**config.mk**
```make
export PLATFORM = ihp-sg13g2
export DESIGN_NAME = sram_denetleyici
export DESIGN_NICKNAME = d
export VERILOG_FILES = /design/src/rtl/sram_denetleyici.sv
export SDC_FILE = /design/constraint.sdc
export NUM_CORES = 1
export LEC_CHECK = 0
export BUFFER_PORTS_ARGS = -buffer_cell sg13g2_buf_2
export CAP_MARGIN = 20
export CORE_ASPECT_RATIO = 2
export CORE_MARGIN = 20
export CORE_UTILIZATION = 30
export CTS_CLUSTER_SIZE = 7
export DETAILED_ROUTE_END_ITERATION = 8
export PLACE_DENSITY = 0.48
export REMOVE_ABC_BUFFERS = 1
export SYNTH_ARGS = -nofsm -noshare
export SYNTH_HDL_FRONTEND = slang
export SYNTH_SLANG_ARGS = --single-unit
```
**constraint.sdc**
```tcl
create_clock -name clk_i -period 1.2 [get_ports clk_i]
set_input_delay 0.24 -clock clk_i [delete_from_list [all_inputs] [get_ports clk_i]]
set_output_delay 0.24 -clock clk_i [all_outputs]
set_load 0.005 [all_outputs]
```
**src/rtl/sram_denetleyici.sv**
```systemverilog
// Requester-side controller for a single-port RW SRAM macro with masked writes and a spare bit.
// Read data lands in a small response FIFO; request acceptance is credit-limited so nothing is dropped.
module sram_denetleyici #(
   parameter int DATA_WIDTH     = 113,
   parameter int NUM_WMASKS     = 14,
   parameter int ADDR_WIDTH     = 8,
   parameter int YANIT_DERINLIK = 3
) (
   input  logic                  clk_i,
   input  logic                  rstn_i,
   input  logic                  istek_gecerli_i,
   output logic                  istek_hazir_o,
   input  logic                  istek_yaz_i,
   input  logic [ADDR_WIDTH-1:0] istek_adres_i,
   input  logic [DATA_WIDTH-1:0] istek_veri_i,
   input  logic [NUM_WMASKS-1:0] istek_maske_i,
   input  logic                  istek_yedek_yaz_i,
   output logic                  yanit_gecerli_o,
   input  logic                  yanit_hazir_i,
   output logic [DATA_WIDTH-1:0] yanit_veri_o,
   output logic                  sram_csb_o,
   output logic                  sram_web_o,
   output logic [NUM_WMASKS-1:0] sram_wmask_o,
   output logic                  sram_spare_wen_o,
   output logic [ADDR_WIDTH-1:0] sram_addr_o,
   output logic [DATA_WIDTH-1:0] sram_din_o,
   input  logic [DATA_WIDTH-1:0] sram_dout_i
);

   localparam int CNT_W = $clog2(YANIT_DERINLIK + 1);
   localparam int PTR_W = $clog2(YANIT_DERINLIK);

   logic [CNT_W-1:0]      doluluk;
   logic                  ucusta;
   logic [PTR_W-1:0]      rd_ptr;
   logic [PTR_W-1:0]      wr_ptr;
   logic [DATA_WIDTH-1:0] kuyruk [YANIT_DERINLIK];
   logic [CNT_W:0]        kredi;
   logic                  kabul;
   logic                  yazma;
   logic                  push;
   logic                  pop;

   function automatic logic [PTR_W-1:0] sonraki(input logic [PTR_W-1:0] ptr);
      if (ptr == PTR_W'(YANIT_DERINLIK - 1)) begin
         return '0;
      end
      return ptr + 1'b1;
   endfunction

   // An in-flight read already owns a FIFO slot, so it counts against the credit.
   assign kredi         = {1'b0, doluluk} + {{CNT_W{1'b0}}, ucusta};
   assign istek_hazir_o = rstn_i && (kredi < (CNT_W+1)'(YANIT_DERINLIK));
   assign kabul         = istek_gecerli_i && istek_hazir_o;
   assign yazma         = kabul && istek_yaz_i;

   assign sram_csb_o       = !kabul;
   assign sram_web_o       = !yazma;
   assign sram_wmask_o     = yazma ? istek_maske_i : '0;
   assign sram_spare_wen_o = yazma && istek_yedek_yaz_i;
   assign sram_addr_o      = istek_adres_i;
   assign sram_din_o       = istek_veri_i;

   assign push            = ucusta;
   assign yanit_gecerli_o = (doluluk != '0);
   assign pop             = yanit_gecerli_o && yanit_hazir_i;
   assign yanit_veri_o    = yanit_gecerli_o ? kuyruk[rd_ptr] : '0;

   always_ff @(posedge clk_i or negedge rstn_i) begin
      if (!rstn_i) begin
         ucusta  <= 1'b0;
         doluluk <= '0;
         rd_ptr  <= '0;
         wr_ptr  <= '0;
      end else begin
         ucusta <= kabul && !istek_yaz_i;
         if (push) begin
            wr_ptr <= sonraki(wr_ptr);
         end
         if (pop) begin
            rd_ptr <= sonraki(rd_ptr);
         end
         case ({push, pop})
            2'b10:   doluluk <= doluluk + 1'b1;
            2'b01:   doluluk <= doluluk - 1'b1;
            default: doluluk <= doluluk;
         endcase
      end
   end

   // Storage needs no reset: entries are only visible while counted in doluluk.
   always_ff @(posedge clk_i) begin
      if (push) begin
         kuyruk[wr_ptr] <= sram_dout_i;
      end
   end

endmodule

```
**ihp-sg13g2_excerpts/config.mk**
```make
# From ihp-sg13g2/config.mk (excerpt)
# The design's config.mk overrides what is set with ?=.
export DONT_USE_CELLS += \
sg13g2_lgcp_1 \
sg13g2_sighold \
sg13g2_slgcp_1 \
sg13g2_dfrbp_2
export IO_PLACER_V ?= Metal2
export IO_PLACER_H ?= Metal3
export MIN_ROUTING_LAYER    ?= Metal2
export MAX_ROUTING_LAYER    ?= Metal5
```
**ihp-sg13g2_excerpts/tech.lef**
```lef
# From ihp-sg13g2/lef/sg13g2_tech.lef (excerpt)
LAYER Metal2
  TYPE ROUTING ;
  DIRECTION VERTICAL ;
  PITCH 0.48 ;
  WIDTH 0.20 ;
END Metal2
LAYER Metal3
  TYPE ROUTING ;
  DIRECTION HORIZONTAL ;
  PITCH 0.42 ;
  WIDTH 0.20 ;
END Metal3
LAYER Metal4
  TYPE ROUTING ;
  DIRECTION VERTICAL ;
  PITCH 0.48 ;
  WIDTH 0.20 ;
END Metal4
LAYER Metal5
  TYPE ROUTING ;
  DIRECTION HORIZONTAL ;
  PITCH 0.42 ;
  WIDTH 0.20 ;
END Metal5
# From ihp-sg13g2/lef/sg13g2_stdcell.lef (excerpt)
SITE CoreSite
  CLASS CORE ;
  SIZE 0.48 BY 3.78 ;
END CoreSite
```
**ihp-sg13g2_excerpts/setRC.tcl**
```tcl
# From ihp-sg13g2/setRC.tcl (excerpt)
# kohm/um and pF/um, for estimates until the routed wires are extracted.
set_layer_rc -layer Metal2 -resistance 2.53519E-03 -capacitance 1.69121E-04
set_layer_rc -layer Metal3 -resistance 1.54329E-03 -capacitance 1.82832E-04
set_layer_rc -layer Metal4 -resistance 6.31424E-04 -capacitance 1.66454E-04
set_layer_rc -layer Metal5 -resistance 6.84051E-04 -capacitance 8.57431E-05
set_wire_rc -signal -resistance 2.07259E-03 -capacitance 1.73072E-04
set_wire_rc -clock -resistance 2.48603E-03 -capacitance 1.44812E-04
```
**ihp-sg13g2_excerpts/cells.lib**
```liberty
/* Excerpt of the cell library that the flow read, with its values unchanged. Cells: for some kinds
   of gate, the type with the most instances after synthesis of the first run. It also covers part
   of the worst setup path after layout of the first run. Delay tables are given for some arcs of
   that path. The other tables are samples, cut to their first index points. Everything else is left
   out. */
/* ihp-sg13g2/lib/sg13g2_stdcell_typ_1p20V_25C.lib */
library (sg13g2_stdcell_typ_1p20V_25C) {
  delay_model : table_lookup;
  capacitive_load_unit (1,pf);
  leakage_power_unit : "1pW";
  time_unit : "1ns";
  voltage_unit : "1V";
  nom_temperature : 25;
  nom_voltage : 1.2;
  operating_conditions (sg13g2_stdcell_typ_1p20V_25C) {
    process : 1;
    temperature : 25;
    voltage : 1.2;
  }
  lu_table_template (TIMING_DELAY_7x7ds1) {
    variable_1 : input_net_transition;
    variable_2 : total_output_net_capacitance;
  }
  power_lut_template (passive_POWER_7x1ds1) {
    variable_1 : input_transition_time;
  }
  cell (sg13g2_a21oi_1) {
    area : 9.072;
    pin (Y) {
      direction : "output";
      function : "!((A1*A2)+B1)";
      timing () {
        related_pin : "A2";
        timing_sense : negative_unate;
        timing_type : combinational;
        cell_fall (TIMING_DELAY_7x7ds1) {
          index_1 ("0.0186, 0.0966, 0.174, 0.3294, 0.6408, 1.263, 2.5074");
          index_2 ("0.001, 0.0234, 0.039, 0.0648, 0.108, 0.18, 0.3");
          values ( \
            "0.0437264, 0.138243, 0.202253, 0.307777, 0.484323, 0.777835, 1.26719", \
            "0.0725252, 0.175583, 0.240124, 0.345771, 0.522307, 0.816419, 1.30523", \
            "0.0914559, 0.207923, 0.275062, 0.381905, 0.558629, 0.85247, 1.34211", \
            "0.117786, 0.261257, 0.336195, 0.449849, 0.629933, 0.924408, 1.41415", \
            "0.153592, 0.344823, 0.436272, 0.566693, 0.762833, 1.06775, 1.55973", \
            "0.200996, 0.46861, 0.587389, 0.752247, 0.983912, 1.32493, 1.84301", \
            "0.265774, 0.637842, 0.805929, 1.027, 1.32473, 1.73945, 2.33171" \
          );
        }
      }
    }
    pin (A1) {
      direction : "input";
      capacitance : 0.00301392;
    }
    pin (A2) {
      direction : "input";
      capacitance : 0.00304949;
    }
    pin (B1) {
      direction : "input";
      capacitance : 0.00287829;
    }
  }
  cell (sg13g2_buf_1) {
    area : 7.2576;
    cell_leakage_power : 110.317;
    pin (X) {
      direction : "output";
      function : "A";
      timing () {
        related_pin : "A";
        timing_sense : positive_unate;
        timing_type : combinational;
        cell_rise (TIMING_DELAY_7x7ds1) {
          index_1 ("0.0186, 0.0966, 0.174, 0.3294, 0.6408, 1.263, 2.5074");
          index_2 ("0.001, 0.0234, 0.039, 0.0648, 0.108, 0.18, 0.3");
          values ( \
            "0.0497009, 0.115315, 0.158891, 0.230819, 0.350969, 0.551218, 0.884669", \
            "0.0829743, 0.149228, 0.192875, 0.26469, 0.385024, 0.585176, 0.91895", \
            "0.103788, 0.170779, 0.214343, 0.286279, 0.406452, 0.606907, 0.940268", \
            "0.132908, 0.202704, 0.246186, 0.317797, 0.437829, 0.63809, 0.971759", \
            "0.172056, 0.249008, 0.292117, 0.363637, 0.483223, 0.683356, 1.01661", \
            "0.224761, 0.315172, 0.358203, 0.429152, 0.5489, 0.747993, 1.08054", \
            "0.295565, 0.406667, 0.45348, 0.525325, 0.64542, 0.845755, 1.1786" \
          );
        }
      }
    }
    pin (A) {
      direction : "input";
      capacitance : 0.00226339;
    }
  }
  cell (sg13g2_dfrbpq_1) {
    area : 48.9888;
    cell_leakage_power : 510.516;
    pin (Q) {
      direction : "output";
      function : "IQ";
    }
    pin (CLK) {
      direction : "input";
      capacitance : 0.00276968;
      internal_power () {
        rise_power (passive_POWER_7x1ds1) {
          index_1 ("0.0186, 0.0966, 0.174");
          values ( \
            "0.0110468, 0.0106605, 0.0106869" \
          );
        }
      }
    }
    pin (D) {
      direction : "input";
      capacitance : 0.00141962;
    }
    pin (RESET_B) {
      direction : "input";
      capacitance : 0.00508666;
    }
    ff (IQ,IQN) {
      clear : "RESET_B'";
      clocked_on : "CLK";
      next_state : "D";
    }
  }
  cell (sg13g2_dfrbpq_2) {
    area : 50.8032;
    pin (Q) {
      direction : "output";
      function : "IQ";
      timing () {
        related_pin : "CLK";
        timing_sense : non_unate;
        timing_type : rising_edge;
        cell_rise (TIMING_DELAY_7x7ds1) {
          index_1 ("0.0186, 0.0966, 0.174, 0.3294, 0.6408, 1.263, 2.5074");
          index_2 ("0.001, 0.0468, 0.078, 0.1296, 0.216, 0.36, 0.6");
          values ( \
            "0.167479, 0.239245, 0.282804, 0.354412, 0.474129, 0.673521, 1.006", \
            "0.205028, 0.276785, 0.320311, 0.392013, 0.511729, 0.711206, 1.04357", \
            "0.230715, 0.302456, 0.345941, 0.417511, 0.537241, 0.736556, 1.0695", \
            "0.269105, 0.340814, 0.384362, 0.455974, 0.575667, 0.774967, 1.10725", \
            "0.3243, 0.396061, 0.439583, 0.511148, 0.630938, 0.830225, 1.16242", \
            "0.400433, 0.47233, 0.515871, 0.587529, 0.707205, 0.906748, 1.23883", \
            "0.502744, 0.575123, 0.618683, 0.690349, 0.810033, 1.00941, 1.34157" \
          );
        }
      }
    }
    pin (CLK) {
      direction : "input";
      capacitance : 0.00277906;
    }
    pin (D) {
      direction : "input";
      capacitance : 0.00142328;
    }
    pin (RESET_B) {
      direction : "input";
      capacitance : 0.00513072;
    }
    ff (IQ,IQN) {
      clear : "RESET_B'";
      clocked_on : "CLK";
      next_state : "D";
    }
  }
  cell (sg13g2_mux2_1) {
    area : 18.144;
    cell_leakage_power : 246.339;
    pin (X) {
      direction : "output";
      function : "(!S*A0)+(S*A1)";
    }
    pin (A0) {
      direction : "input";
      capacitance : 0.00278055;
    }
    pin (A1) {
      direction : "input";
      capacitance : 0.00288461;
    }
    pin (S) {
      direction : "input";
      capacitance : 0.00505031;
    }
  }
  cell (sg13g2_nand2b_1) {
    area : 9.072;
    cell_leakage_power : 128.618;
    pin (Y) {
      direction : "output";
      function : "!(!A_N*B)";
    }
    pin (A_N) {
      direction : "input";
      capacitance : 0.00224218;
    }
    pin (B) {
      direction : "input";
      capacitance : 0.00302537;
    }
  }
  cell (sg13g2_o21ai_1) {
    area : 9.072;
    cell_leakage_power : 126.64;
    pin (Y) {
      direction : "output";
      function : "!((A1+A2)*B1)";
    }
    pin (A1) {
      direction : "input";
      capacitance : 0.00337155;
    }
    pin (A2) {
      direction : "input";
      capacitance : 0.0033406;
    }
    pin (B1) {
      direction : "input";
      capacitance : 0.00320963;
    }
  }
}
```
* Word-level counts from Yosys, hierarchy flattened *
Memory sizes are Yosys's and may differ from the RTL's.
Index checks and enable logic that the tools add are counted.

word-level totals
  logic and storage cells = 39
  memories kept = 1
  flip-flop bits (word level) = 7
  output and inout bits = 253
  RAM bits = 339
  input port bits = 254

memories
  name    depth  bits a word  rd ports  clocked after memory_dff  write ports  line  RTL
  kuyruk  3      113          1         0                         1            37    logic [DATA_WIDTH-1:0] kuyruk [YANIT_DERINLIK];

cells by class
  reduce and logical (&&, ||, !) cells = 11
  order comparisons = 1
  multiplexer cells = 13
  equal/unequal tests = 4
  $add $sub $neg = 5

operator list
  operator             number
  $mux 113             1
  $mux 14              1
  $mux 2               4
  $add 2x1->2 const B  3
  $eq 2x2->1 const B   3
  $logic_and 1x1->1    6
  $mux 1               6
  $pmux 2 s2           1
  $reduce_bool 2->1    2
  $add 2x1->3          1
  $logic_not 1->1      3
  $lt 3x2->1 const B   1
  $eq 2x1->1 const B   1
  $sub 2x1->2 const B  1

* Logic depth before layout (Yosys ltp) *
Gate-level depths: netlist of the first run.

  word-level depth = 6
  gate-level depth with buffers = 7
  gate-level depth less buffers = 3

* Least setup slack after synthesis of the first run *
No wires, ideal clock.

  path kind = reg-to-output
  start point = register ucusta, in the netlist push
  end point = output sram_wmask_o[10]
  arrival time = 826 ps
  stages on the path, launching flop included = 7
  path slack = 134 ps
  required time = 960 ps
  path buffers = 3
  cells stage by stage = dfrbpq_1 buf_16 o21ai_1 and4_1 buf_8 buf_8 and2_1

between the ends
  longest elaborated chain between the ends = 6

RTL lines
  element                 line  RTL
  from (decl)             34    logic ucusta;
  from (signal assigned)  76    ucusta <= kabul && !istek_yaz_i;
  $add 2x1->3             52    assign kredi = {1'b0, doluluk} + {{CNT_W{1'b0}}, ucusta};
  $lt 3x2->1              53    assign istek_hazir_o = rstn_i && (kredi < (CNT_W+1)'(YANIT_DERINLIK));
  $logic_and 1x1->1       53
  $logic_and 1x1->1       54    assign kabul = istek_gecerli_i && istek_hazir_o;
  $logic_and 1x1->1       55    assign yazma = kabul && istek_yaz_i;
  $mux 14                 59    assign sram_wmask_o = yazma ? istek_maske_i : '0;
  to (decl)               23    output logic [NUM_WMASKS-1:0] sram_wmask_o,

Every way passes these cells.

* Worst setup path after layout of the first run *
  start point = register rd_ptr[0]
  end point = output yanit_veri_o[101]

between the ends
  longest elaborated chain between the ends = 2

RTL lines
  element                 line  RTL
  from (decl)             35    logic [PTR_W-1:0] rd_ptr;
  from (signal assigned)  81    rd_ptr <= sonraki(rd_ptr);
  $mem_v2 3x113           --
  $mux 113                67    assign yanit_veri_o = yanit_gecerli_o ? kuyruk[rd_ptr] : '0;
  to (decl)               20    output logic [DATA_WIDTH-1:0] yanit_veri_o,

Every way passes these cells.

* Cells and area after synthesis of the first run, for the excerpt's cell types *
cells by type
  cell                           number  area of all instances (µm²)
  dfrbpq_1                       346     16950.1
  mux2_1                         339     6150.8
  o21ai_1                        231     2095.6
  buf_1                          148     1074.1
  nand2b_1                       118     1070.5
  a21oi_1                        115     1043.3
  types not in the excerpt (17)  118     1778.1
  total                          1415    30162.6

* Slew, load and delay along the final worst setup path of the first run *
With extracted wires. A load is pins plus wire; the timer also models wire resistance, so a delay can differ from the table's value at that load.

start of the path
  path kind = reg-to-output
  clock arrival at the launching flip-flop = 0.2856 ns

arcs
  cell      arc       transitions   input wire delay (ns)  input transition (ns)  fanout  load capacitance (pF)  cell delay (ns)  arrival at the output (ns)
  dfrbpq_2  CLK to Q  rise to rise  0.0000                 0.0238                 4       0.0556                 0.2536           0.5392
  buf_1     A to X    rise to rise  0.0004                 0.1196                 1       0.0135                 0.1261           0.6657
  buf_8     A to X    rise to rise  0.0002                 0.0648                 7       0.0895                 0.1119           0.7778
  buf_4     A to X    rise to rise  0.0027                 0.0576                 8       0.0363                 0.1205           0.9010
  nand2b_1  B to Y    rise to fall  0.0006                 0.0521                 1       0.0039                 0.0608           0.9624
  o21ai_1   B1 to Y   fall to rise  0.0000                 0.0396                 1       0.0040                 0.0436           1.0060
  a21oi_1   A2 to Y   rise to fall  0.0000                 0.0765                 1       0.0056                 0.0858           1.0919
  buf_2     A to X    fall to fall  0.0001                 0.0564                 1       0.0110                 0.0922           1.1842

end of the path
  arrival time = 1.1843 ns
  required time = 0.9600 ns
  path slack = -0.2243 ns

==> results of run 1 <==
==> layer usage <==
layer / wire length (µm) / part of all wire, %
Metal4: 1300 / 1.6
Metal5: 6250 / 7.8
Metal2: 36800 / 46
Metal3: 35900 / 45
==> power breakdown <==
group / switching (mW) / internal, mW
registers: 1.92 / 23.4
logic: 5.01 / 8.44
clock network: 3.80 / 7.86
==> sequential cells by signal, summed over array words and instances (netlist names) <==
signal	count
push	1
rd_ptr	2
wr_ptr	2
doluluk	2
kuyruk	339
==> cell usage after synthesis (all sizes together) <==
cell type and instances:
nand3b 1, a21o 1, xor2 1, nor3 2, nand2b 118, and4 1, nor2b 2, nor2 2
nand3 1, buf 229, nand2 4, a21oi 115, or2 1, mux2 339, and2 16, o21ai 231
dfrbpq 346, tiehi 1, inv 4
==> worst max-delay path by stage <==
stage,from,to,depth (start not counted)
after floorplan,push$_DFF_PN0_,kuyruk[2][0]$_DFFE_PP_,2
after global placement,push$_DFF_PN0_,sram_wmask_o[4],5
after detailed placement,push$_DFF_PN0_,kuyruk[2][8]$_DFFE_PP_,6
after CTS,doluluk[1]$_DFFE_PN0P_,yanit_veri_o[47],7
after global routing,rd_ptr[0]$_DFFE_PN0P_,yanit_veri_o[101],7
final,rd_ptr[0]$_DFFE_PN0P_,yanit_veri_o[101],7
==> cell type report <==
type	count	area, µm²
fillers	5890	58200
flip-flops and latches	346	17000
multi-input cells	835	10900
repair buffers	492	7450
clock buffers	65	2950
tie cells	339	2460
inverters	4	27.2
clock inverters	1	10.9
==> timing repair <==
item,in CTS,in global routing
resized for setup,111,90
endpoints found under the setup margin,151,324
pin swaps,54,43
setup buffers,19,22
==> metrics by stage <==
| stage | total power [mW] | hold slack (ns) |
|---|---|---|
| 6_report | 50.4 | 0.102 |
| 5_1_grt | 52.8 | 0.0310 |
| 4_1_cts | 49.9 | 0.0416 |
| 3_5_place_dp | 36.9 | 0.307 |
| 3_3_place_gp | 36.7 | 0.306 |
| 2_1_floorplan | 31.0 | 0.280 |
==> worst max-delay path, cell delays in order, from the launching register on <==
cell,delay [ns]
dfrbpq_2,0.25
buf_1,0.13
buf_8,0.11
buf_4,0.12
nand2b_1,0.06
o21ai_1,0.04
a21oi_1,0.09
buf_2,0.09
==> cells by family after synthesis <==
kind of cell / count (synthesis) / share of synthesized area [%]
compound gates: 347 / 10.4
flops: 346 / 56.2
mux: 339 / 20.4
buf+inv: 233 / 8.42
simple gates: 148 / 4.47
xor+xnor: 1 / 0.0481
other cells: 1 / 0.0241
==> results.tsv, run 1 <==
metric	value	unit
outcome	complete, but fails checks	
failing checks	setup timing	
Metal2 usage	16.4	%
grt ovf	0	
Worst R2R Setup Slack	0.08	ns
worst path arrival time	1.18	ns
final setup fails	130	
Worst EP required	0.96	ns
Site Rows	117	
FF-to-FF Start	push$_DFF_PN0_	
Routability Congestion	0.575	
die height	488	µm
worst-margin pin slew	0.247	ns
Reg clk slew, reported paths	0.02	ns
Most Crowded Layer GR	Metal2	
Syn Inst Count	1415	
register bit total from synthesis	346	
hold endpoint	push$_DFF_PN0_	
RSZ-0062 raised after global routing	true	
commonest non-fill, non-tap cell in the layout	dfrbpq_1	
via density per instance	5.61	
synthesized area	30200	µm²
crit-path max FO	8	
wire length per cell	38.6	µm
I/O pins	507	
final hold vios	0	
Antenna Cells	0	
hold_buf cts	0	
Placed Area	35500	µm²
Place WS	-0.0192	ns
Critical R2R Capture	kuyruk[0][35]$_DFFE_PP_	
max-slew violation count	0	
Synth cell types	23	
Detailed Place HPWL	63200	µm
Tap Cells	0	
Pwr Density	1240	nW/µm²
Final ANT Viol Nets	0	
Clock Latency Late Sink	0.29	ns
Util after Layout	41.2	%
sequential-to-total area share from yosys stat	56.2	%
H-Tree Depth	3	
CTS tree	done	
global-route Metal3 utilization	13.1	%
Layout area overhead	35.0	%
Hold Crit Start	istek_yaz_i	
post-route cell area	40700	µm²
Peak supply drop	21.1	mV
maximum clock frequency	0.702	GHz
worst clock skew	0.00718	ns
most frequent cells in the layout	342 x dfrbpq_1, 339 x mux2_1, 339 x tiehi	
relative slew slack	90.2	%
All-Layer GR Usage	8.05	%
Post-Place Cells	1981	
Die Wd	264	µm
largest net degree at the start of global routing	9	
CTS Root Cell	buf_16	
antenna violations before repair	0	
DIE AREA	129000	µm²
HP Class	input port to flop	
DR pass1 iterations	6	
first-pass GRT wire length	112000	µm
fin crit period	1.42	ns
Routed WL	80300	µm
LEAKAGE	4000	nW
crit share post-route	119	%
largest cells by area after synthesis	dfrbpq_1 56%, mux2_1 20%, o21ai_1 6.9%	
core box area	98900	µm²
layout cell share with drive strength beyond 1	26.5	%
final setup TNS	-21.34	ns
total CTS buffers	59	
Finished Layout Cells	2082	
clock sinks	346	
final setup margin	-0.224	ns
drt first-iter violations	342	
startpoint types	flop	
Via Count	11686	
Crit Path Category	flop to output pin	
CTS Buffer Depth	3	
Mapped Avg Cell Area	21.3	µm²
hold path depth	2	
synth warn	1	
kind of end point of the critical path	output pin	
Metal4 usage	0.459	%
top-area cell type share of the netlist area	56.2	%
vias in the first global route	12987	
max-fanout violation count	0	
area leader, netlist	dfrbpq_1	
# nets final	2331	
detailed-route DRC error count	0	
Initial Util	30.5	%
Reg2Reg Depth	6	
PortBufs	264	
max-capacitance violation count	0	
No activity file was read; power rests on OpenSTA's default activity.
==> inputs of run 2 (changes only) <==
- CORE_UTILIZATION: 30 -> 33
- PLACE_DENSITY: 0.48 -> 0.52
- clock period: 1.2 -> 1.4 ns (I/O delays scaled with it)
==> run 2 against run 1 <==
  * Clock skew rose by 0.0010 ns
  * Die area fell by 8.1%
  * The run still ends with setup timing unresolved
  * Utilization rose by 2.3 points
  * Worst hold slack improved by 0.031 ns
  * Largest power group unchanged
  * Flip-flop and latch count did not move
  * Clock-buffer cell count did not move
==> results.tsv, run 2 (synthesized netlist as in run 1, its figures left out) <==
metric	value	unit	change
worst path arrival time	1.17	ns	about the same
grt ovf	0		unchanged
via density per instance	5.71		+1.8%
startpoint types	flop		
kind of end point of the critical path	output pin		
Via Count	11830		+1.2%
max incr delay on CP	0.20	ns	-0.05 ns
post-route cell area	39300	µm²	-3.5%
Clock Latency Late Sink	0.29	ns	about the same
Crit Path Category	flop to output pin		
cell family with most CP delay	buffers and inverters		
PortBufs	264		unchanged
total power	41.9	mW	-17%
most frequent cells in the layout	341 x dfrbpq_1, 339 x mux2_1, 339 x tiehi		
WHS	0.133	ns	+0.0310 ns
# nets final	2320		-0.47%
worst-margin pin slew	0.311	ns	+0.0643 ns
layout cell share with drive strength beyond 1	24.7	%	-1.8 points
commonest non-fill, non-tap cell in the layout	dfrbpq_1		
Layout area overhead	30.3	%	
final hold vios	0		unchanged
antenna violations before repair	0		unchanged
worst clock skew	0.00821	ns	+0.00103 ns
largest net degree at the start of global routing	9		unchanged
Peak supply drop	14.2	mV	-33%
first-pass GRT wire length	110000	µm	-1.5%
max-slew violation count	0		unchanged
total CTS buffers	59		unchanged
Place WS	0.00166	ns	+0.0209 ns
H-Tree Depth	3		unchanged
cell depth of the worst setup path	7		unchanged
final setup fails	34		-74%
hold_buf cts	0		unchanged
fin crit period	1.45	ns	
crit-path cells	or2_1, buf_8, buf_2, buf_8, o21ai_1, a21oi_2, buf_2		
Routability Congestion	0.569		-1.1%
LEAKAGE	3520	nW	-12%
Finished Layout Cells	2071		-0.53%
slowest CP cell	dfrbpq_2		
wire length per cell	37.7	µm	-2.3%
CTS tree	done		
final setup margin	-0.0465	ns	+0.178 ns
Worst Path Buf+Inv	4		unchanged
crit share post-route	103	%	
wire length on Metal4	1360	µm	+4.8%
Initial Util	33.4	%	+2.9 points
Worst R2R Setup Slack	0.14	ns	+0.06 ns
Detailed Place HPWL	61700	µm	-2.4%
outcome	complete, but fails checks		
max-capacitance violation count	0		unchanged
CTS Root Cell	buf_16		
RSZ-0062 raised after global routing	true		
maximum clock frequency	0.691	GHz	
detailed-route DRC error count	0		unchanged
Site Rows	112		-4.3%
max-fanout violation count	0		unchanged
Metal3 routed WL	35600	µm	-0.98%
Reg clk slew, reported paths	0.02	ns	about the same
I/O pins	507		unchanged
Routed WL	78000	µm	-2.8%
CTS Buffer Depth	3		unchanged
crit-path max FO	6		-2
Util after Layout	43.5	%	+2.3 points
Die Wd	254	µm	-3.9%
max reg flops	339		unchanged
Post-Place Cells	1983		+0.10%
DIE AREA	119000	µm²	-8.1%
core box area	90400	µm²	-8.6%
FF-to-FF Start	push$_DFF_PN0_		
drt first-iter violations	408		+19%
Pwr Density	1070	nW/µm²	-14%
vias in the first global route	13113		+0.97%
DR pass1 iterations	6		unchanged
Placed Area	34600	µm²	-2.6%
Reg2Reg Depth	7		+1
clock sinks	346		unchanged
failing checks	setup timing		
Tap Cells	0		unchanged
HP Class	input port to flop		
Final ANT Viol Nets	0		unchanged
Antenna Cells	0		unchanged
Critical R2R Capture	kuyruk[2][28]$_DFFE_PP_		
Top reg by flops	kuyruk		
DRT Metal2 WL	34700	µm	-5.7%
relative slew slack	87.6	%	-2.6 points
Worst EP required	1.12	ns	+0.16 ns
hold endpoint	push$_DFF_PN0_		
final setup TNS	-0.399	ns	+20.94 ns
hold path depth	2		unchanged
All-Layer GR Usage	8.53	%	+0.48 points
die height	468	µm	-4.3%
Hold Crit Start	istek_yaz_i		
-- run 2: cell count changes in the layout (fill, tap and decap cells not counted), sizes merged --
cell	delta
buf	-11
-- run 2: power breakdown --
part	internal (mW)	total, mW	switching, mW
registers	20.0	21.7	1.62
clock network	6.74	9.96	3.21
logic	6.18	10.3	4.11
-- run 2: worst max path at each step --
| stage | from | to | slack [ns] |
|---|---|---|---|
| after floorplan | push$_DFF_PN0_ | kuyruk[2][0]$_DFFE_PP_ | -2.99 |
| after global placement | rd_ptr[0]$_DFFE_PN0P_ | yanit_veri_o[84] | 0.11 |
| after detailed placement | push$_DFF_PN0_ | kuyruk[2][66]$_DFFE_PP_ | 0.002 |
| after CTS | rd_ptr[0]$_DFFE_PN0P_ | yanit_veri_o[51] | -0.12 |
| after global routing | rd_ptr[0]$_DFFE_PN0P_ | yanit_veri_o[51] | -0.20 |
| final | doluluk[0]$_DFFE_PN0P_ | yanit_veri_o[0] | -0.05 |
-- run 2: repair_timing --
action	4_1_cts	5_1_grt
endpoints found under the setup margin	131	143
pin swaps	83	26
setup buffers	15	11
gates resized for setup	173	34
-- run 2: worst reg2reg max path: cells and delay by family (launching register included) --
family | cells | stage delay, ns
buf+inv | 5 | 0.62
mux | 1 | 0.16
flops | 1 | 0.18
simple gates | 1 | 0.17
-- run 2: metal layers --
metal   global-route usage, %  share of wire [%]  vias up
Metal1                      -                  -     6103
Metal5                   2.57                8.2        -
Metal3                   14.0                 46      206
Metal2                   17.1                 44     5377
Metal4                  0.512                1.7      144
-- run 2: layout make-up --
class	instances	area [µm²]
fill	5288	51100
timing repair buffer	481	6090
tie	339	2460
clock inverter	1	10.9
sequential	346	17000
clock buffer	65	2950
multi-input combinational	835	10800
inverter	4	23.6
==> inputs of run 3 (changes only) <==
- REMOVE_ABC_BUFFERS: 1 -> default
==> run 3 against run 2 <==
  * The flow still finishes with violations (setup timing)
  * Setup slack gained 0.0070 ns
  * Clock-buffer cell count unchanged
  * Wire length decreased by 16%
  * Maximum frequency grew 0.49%
  * Critical path type unchanged
==> results.tsv, run 3 (synthesized netlist as in run 1, its figures left out) <==
metric	value	unit	change
HP Class	input port to flop		
crit-path cells	buf_8, buf_8, buf_4, nand2b_1, o21ai_1, a21oi_2, buf_2		
Routed WL	65500	µm	-16%
Via Count	11515		-2.7%
fin crit period	1.44	ns	-0.00702 ns
outcome	complete, but fails checks		
Placed Area	34700	µm²	+0.25%
max incr delay on CP	0.24	ns	+0.04 ns
most used cell along the critical path	buf_8		
CTS Root Cell	buf_16		
DR pass1 iterations	4		-2
max reg flops	339		unchanged
crit-path max FO	8		+2
final hold vios	0		unchanged
LEAKAGE	3510	nW	-0.50%
Site Rows	112		unchanged
via density per instance	5.53		-3.2%
CTS tree	done		
largest net degree at the start of global routing	9		unchanged
Routability Congestion	0.550		-3.2%
antenna violations before repair	0		unchanged
total CTS buffers	59		unchanged
final setup margin	-0.0395	ns	+0.00702 ns
final setup TNS	-0.572	ns	-0.173 ns
All-Layer GR Usage	7.16	%	-1.4 points
Layout area overhead	30.4	%	about the same
worst clock skew	0.00494	ns	-0.00327 ns
Final ANT Viol Nets	0		unchanged
Finished Layout Cells	2083		+0.58%
max-capacitance violation count	0		unchanged
post-route cell area	39300	µm²	about the same
worst-margin pin slew	0.266	ns	-0.0447 ns
first-pass GRT wire length	96300	µm	-13%
Pwr Density	1070	nW/µm²	+0.37%
Tap Cells	0		unchanged
clock sinks	346		unchanged
crit path launch	rd_ptr[0]$_DFFE_PN0P_		
wire length per cell	31.4	µm	-17%
Initial Util	33.4	%	unchanged
failing checks	setup timing		
max-slew violation count	0		unchanged
worst path arrival time	1.16	ns	about the same
Peak supply drop	18.8	mV	+33%
Util after Layout	43.5	%	about the same
FF-to-FF Start	push$_DFF_PN0_		
H-Tree Depth	3		unchanged
Die Wd	254	µm	unchanged
most frequent cells in the layout	341 x dfrbpq_1, 339 x mux2_1, 339 x tiehi		
die height	468	µm	unchanged
vias in the first global route	12567		-4.2%
# nets final	2332		+0.52%
drt first-iter violations	377		-7.6%
startpoint types	flop		
grt ovf	0		unchanged
DIE AREA	119000	µm²	unchanged
CTS Buffer Depth	3		unchanged
detailed-route DRC error count	0		unchanged
Post-Place Cells	1986		+0.15%
Reg clk slew, reported paths	0.03	ns	about the same
layout cell share with drive strength beyond 1	24.7	%	about the same
relative slew slack	89.4	%	+1.8 points
kind of end point of the critical path	output pin		
Worst EP required	1.12	ns	about the same
maximum clock frequency	0.695	GHz	+0.49%
crit share post-route	103	%	-0.50 points
final setup fails	45		+32%
PortBufs	264		unchanged
Top reg by flops	kuyruk		
core box area	90400	µm²	unchanged
slowest CP cell	dfrbpq_2		
Detailed Place HPWL	51200	µm	-17%
RSZ-0062 raised after global routing	true		
Antenna Cells	0		unchanged
I/O pins	507		unchanged
commonest non-fill, non-tap cell in the layout	dfrbpq_1		
Hold Crit Start	istek_yaz_i		
Clock Latency Late Sink	0.29	ns	about the same
max-fanout violation count	0		unchanged
Crit Path Category	flop to output pin		
[run 3: cell types whose count changed in the layout (fill, tap and decap cells not counted)]
| cell | previous run | this run |
|---|---|---|
| a21oi_1 | 90 | 82 |
| a21oi_2 | 25 | 33 |
| buf_1 | 70 | 88 |
| buf_16 | 87 | 91 |
| buf_2 | 303 | 311 |
| buf_4 | 21 | 20 |
| buf_8 | 65 | 48 |
| inv_1 | 3 | 2 |
| inv_2 | 1 | 0 |
| inv_4 | 1 | 3 |
[run 3: worst paths after layout]
| check | cells past startpoint | slack [ns] | endpoint |
|---|---|---|---|
| setup / recovery | 7 | -0.04 | yanit_veri_o[86] |
| max in group asynchronous | 2 | 0.94 | rd_ptr[0]$_DFFE_PN0P_ |
| hold reg to reg | 1 | 0.31 | kuyruk[1][38]$_DFFE_PP_ |
| min in group asynchronous | 2 | 0.43 | push$_DFF_PN0_ |
| hold / removal | 2 | 0.14 | push$_DFF_PN0_ |
| setup reg to reg | 8 | 0.11 | kuyruk[2][25]$_DFFE_PP_ |
[run 3: area by class of cell]
class                   instances  area (µm²)
clock buffers                  65        2950
clock inverters                 1        10.9
fillers                      5345       51100
inverters                       4        32.7
multi-input cells             835       10800
flip-flops and latches        346       17000
tie cells                     339        2460
repair buffers                493        6060
[run 3: through the flow]
stage          hold slack [ns]  total power [mW]  worst slack (ns)
2_1_floorplan            0.280              27.3             0.294
3_3_place_gp             0.299              30.8            0.0354
3_5_place_dp             0.307              31.0            0.0493
4_1_cts                 0.0709              42.2            -0.114
5_1_grt                 0.0720              44.0            -0.181
6_report                 0.142              42.1           -0.0395
[run 3: power breakdown]
part	internal, mW	total (mW)	switching [mW]
registers	20.0	21.7	1.68
clock network	6.74	10.0	3.26
logic	6.15	10.4	4.21
[run 3: repair_timing]
action | 4_1_cts | 5_1_grt
hold buffers | 0 | 0
setup buffers | 26 | 15
setup endpoints to repair | 130 | 208
gates resized for setup | 150 | 51
pin swaps | 70 | 32
[run 3: layer usage]
metal	GRT usage, %	routed length, µm	share of wire (%)
Metal5	0	1	0.0015
Metal4	0.637	1860	2.8
Metal2	18.6	36500	56
Metal3	10.4	27100	41
[run 3: critical path: cells and delay by family, from the launching register on]
kind / cells / cell delay, ns
buffers and inverters: 4 / 0.42
flip-flops: 1 / 0.24
AO/OA/AOI/OAI: 2 / 0.15
AND/OR/NAND/NOR: 1 / 0.06
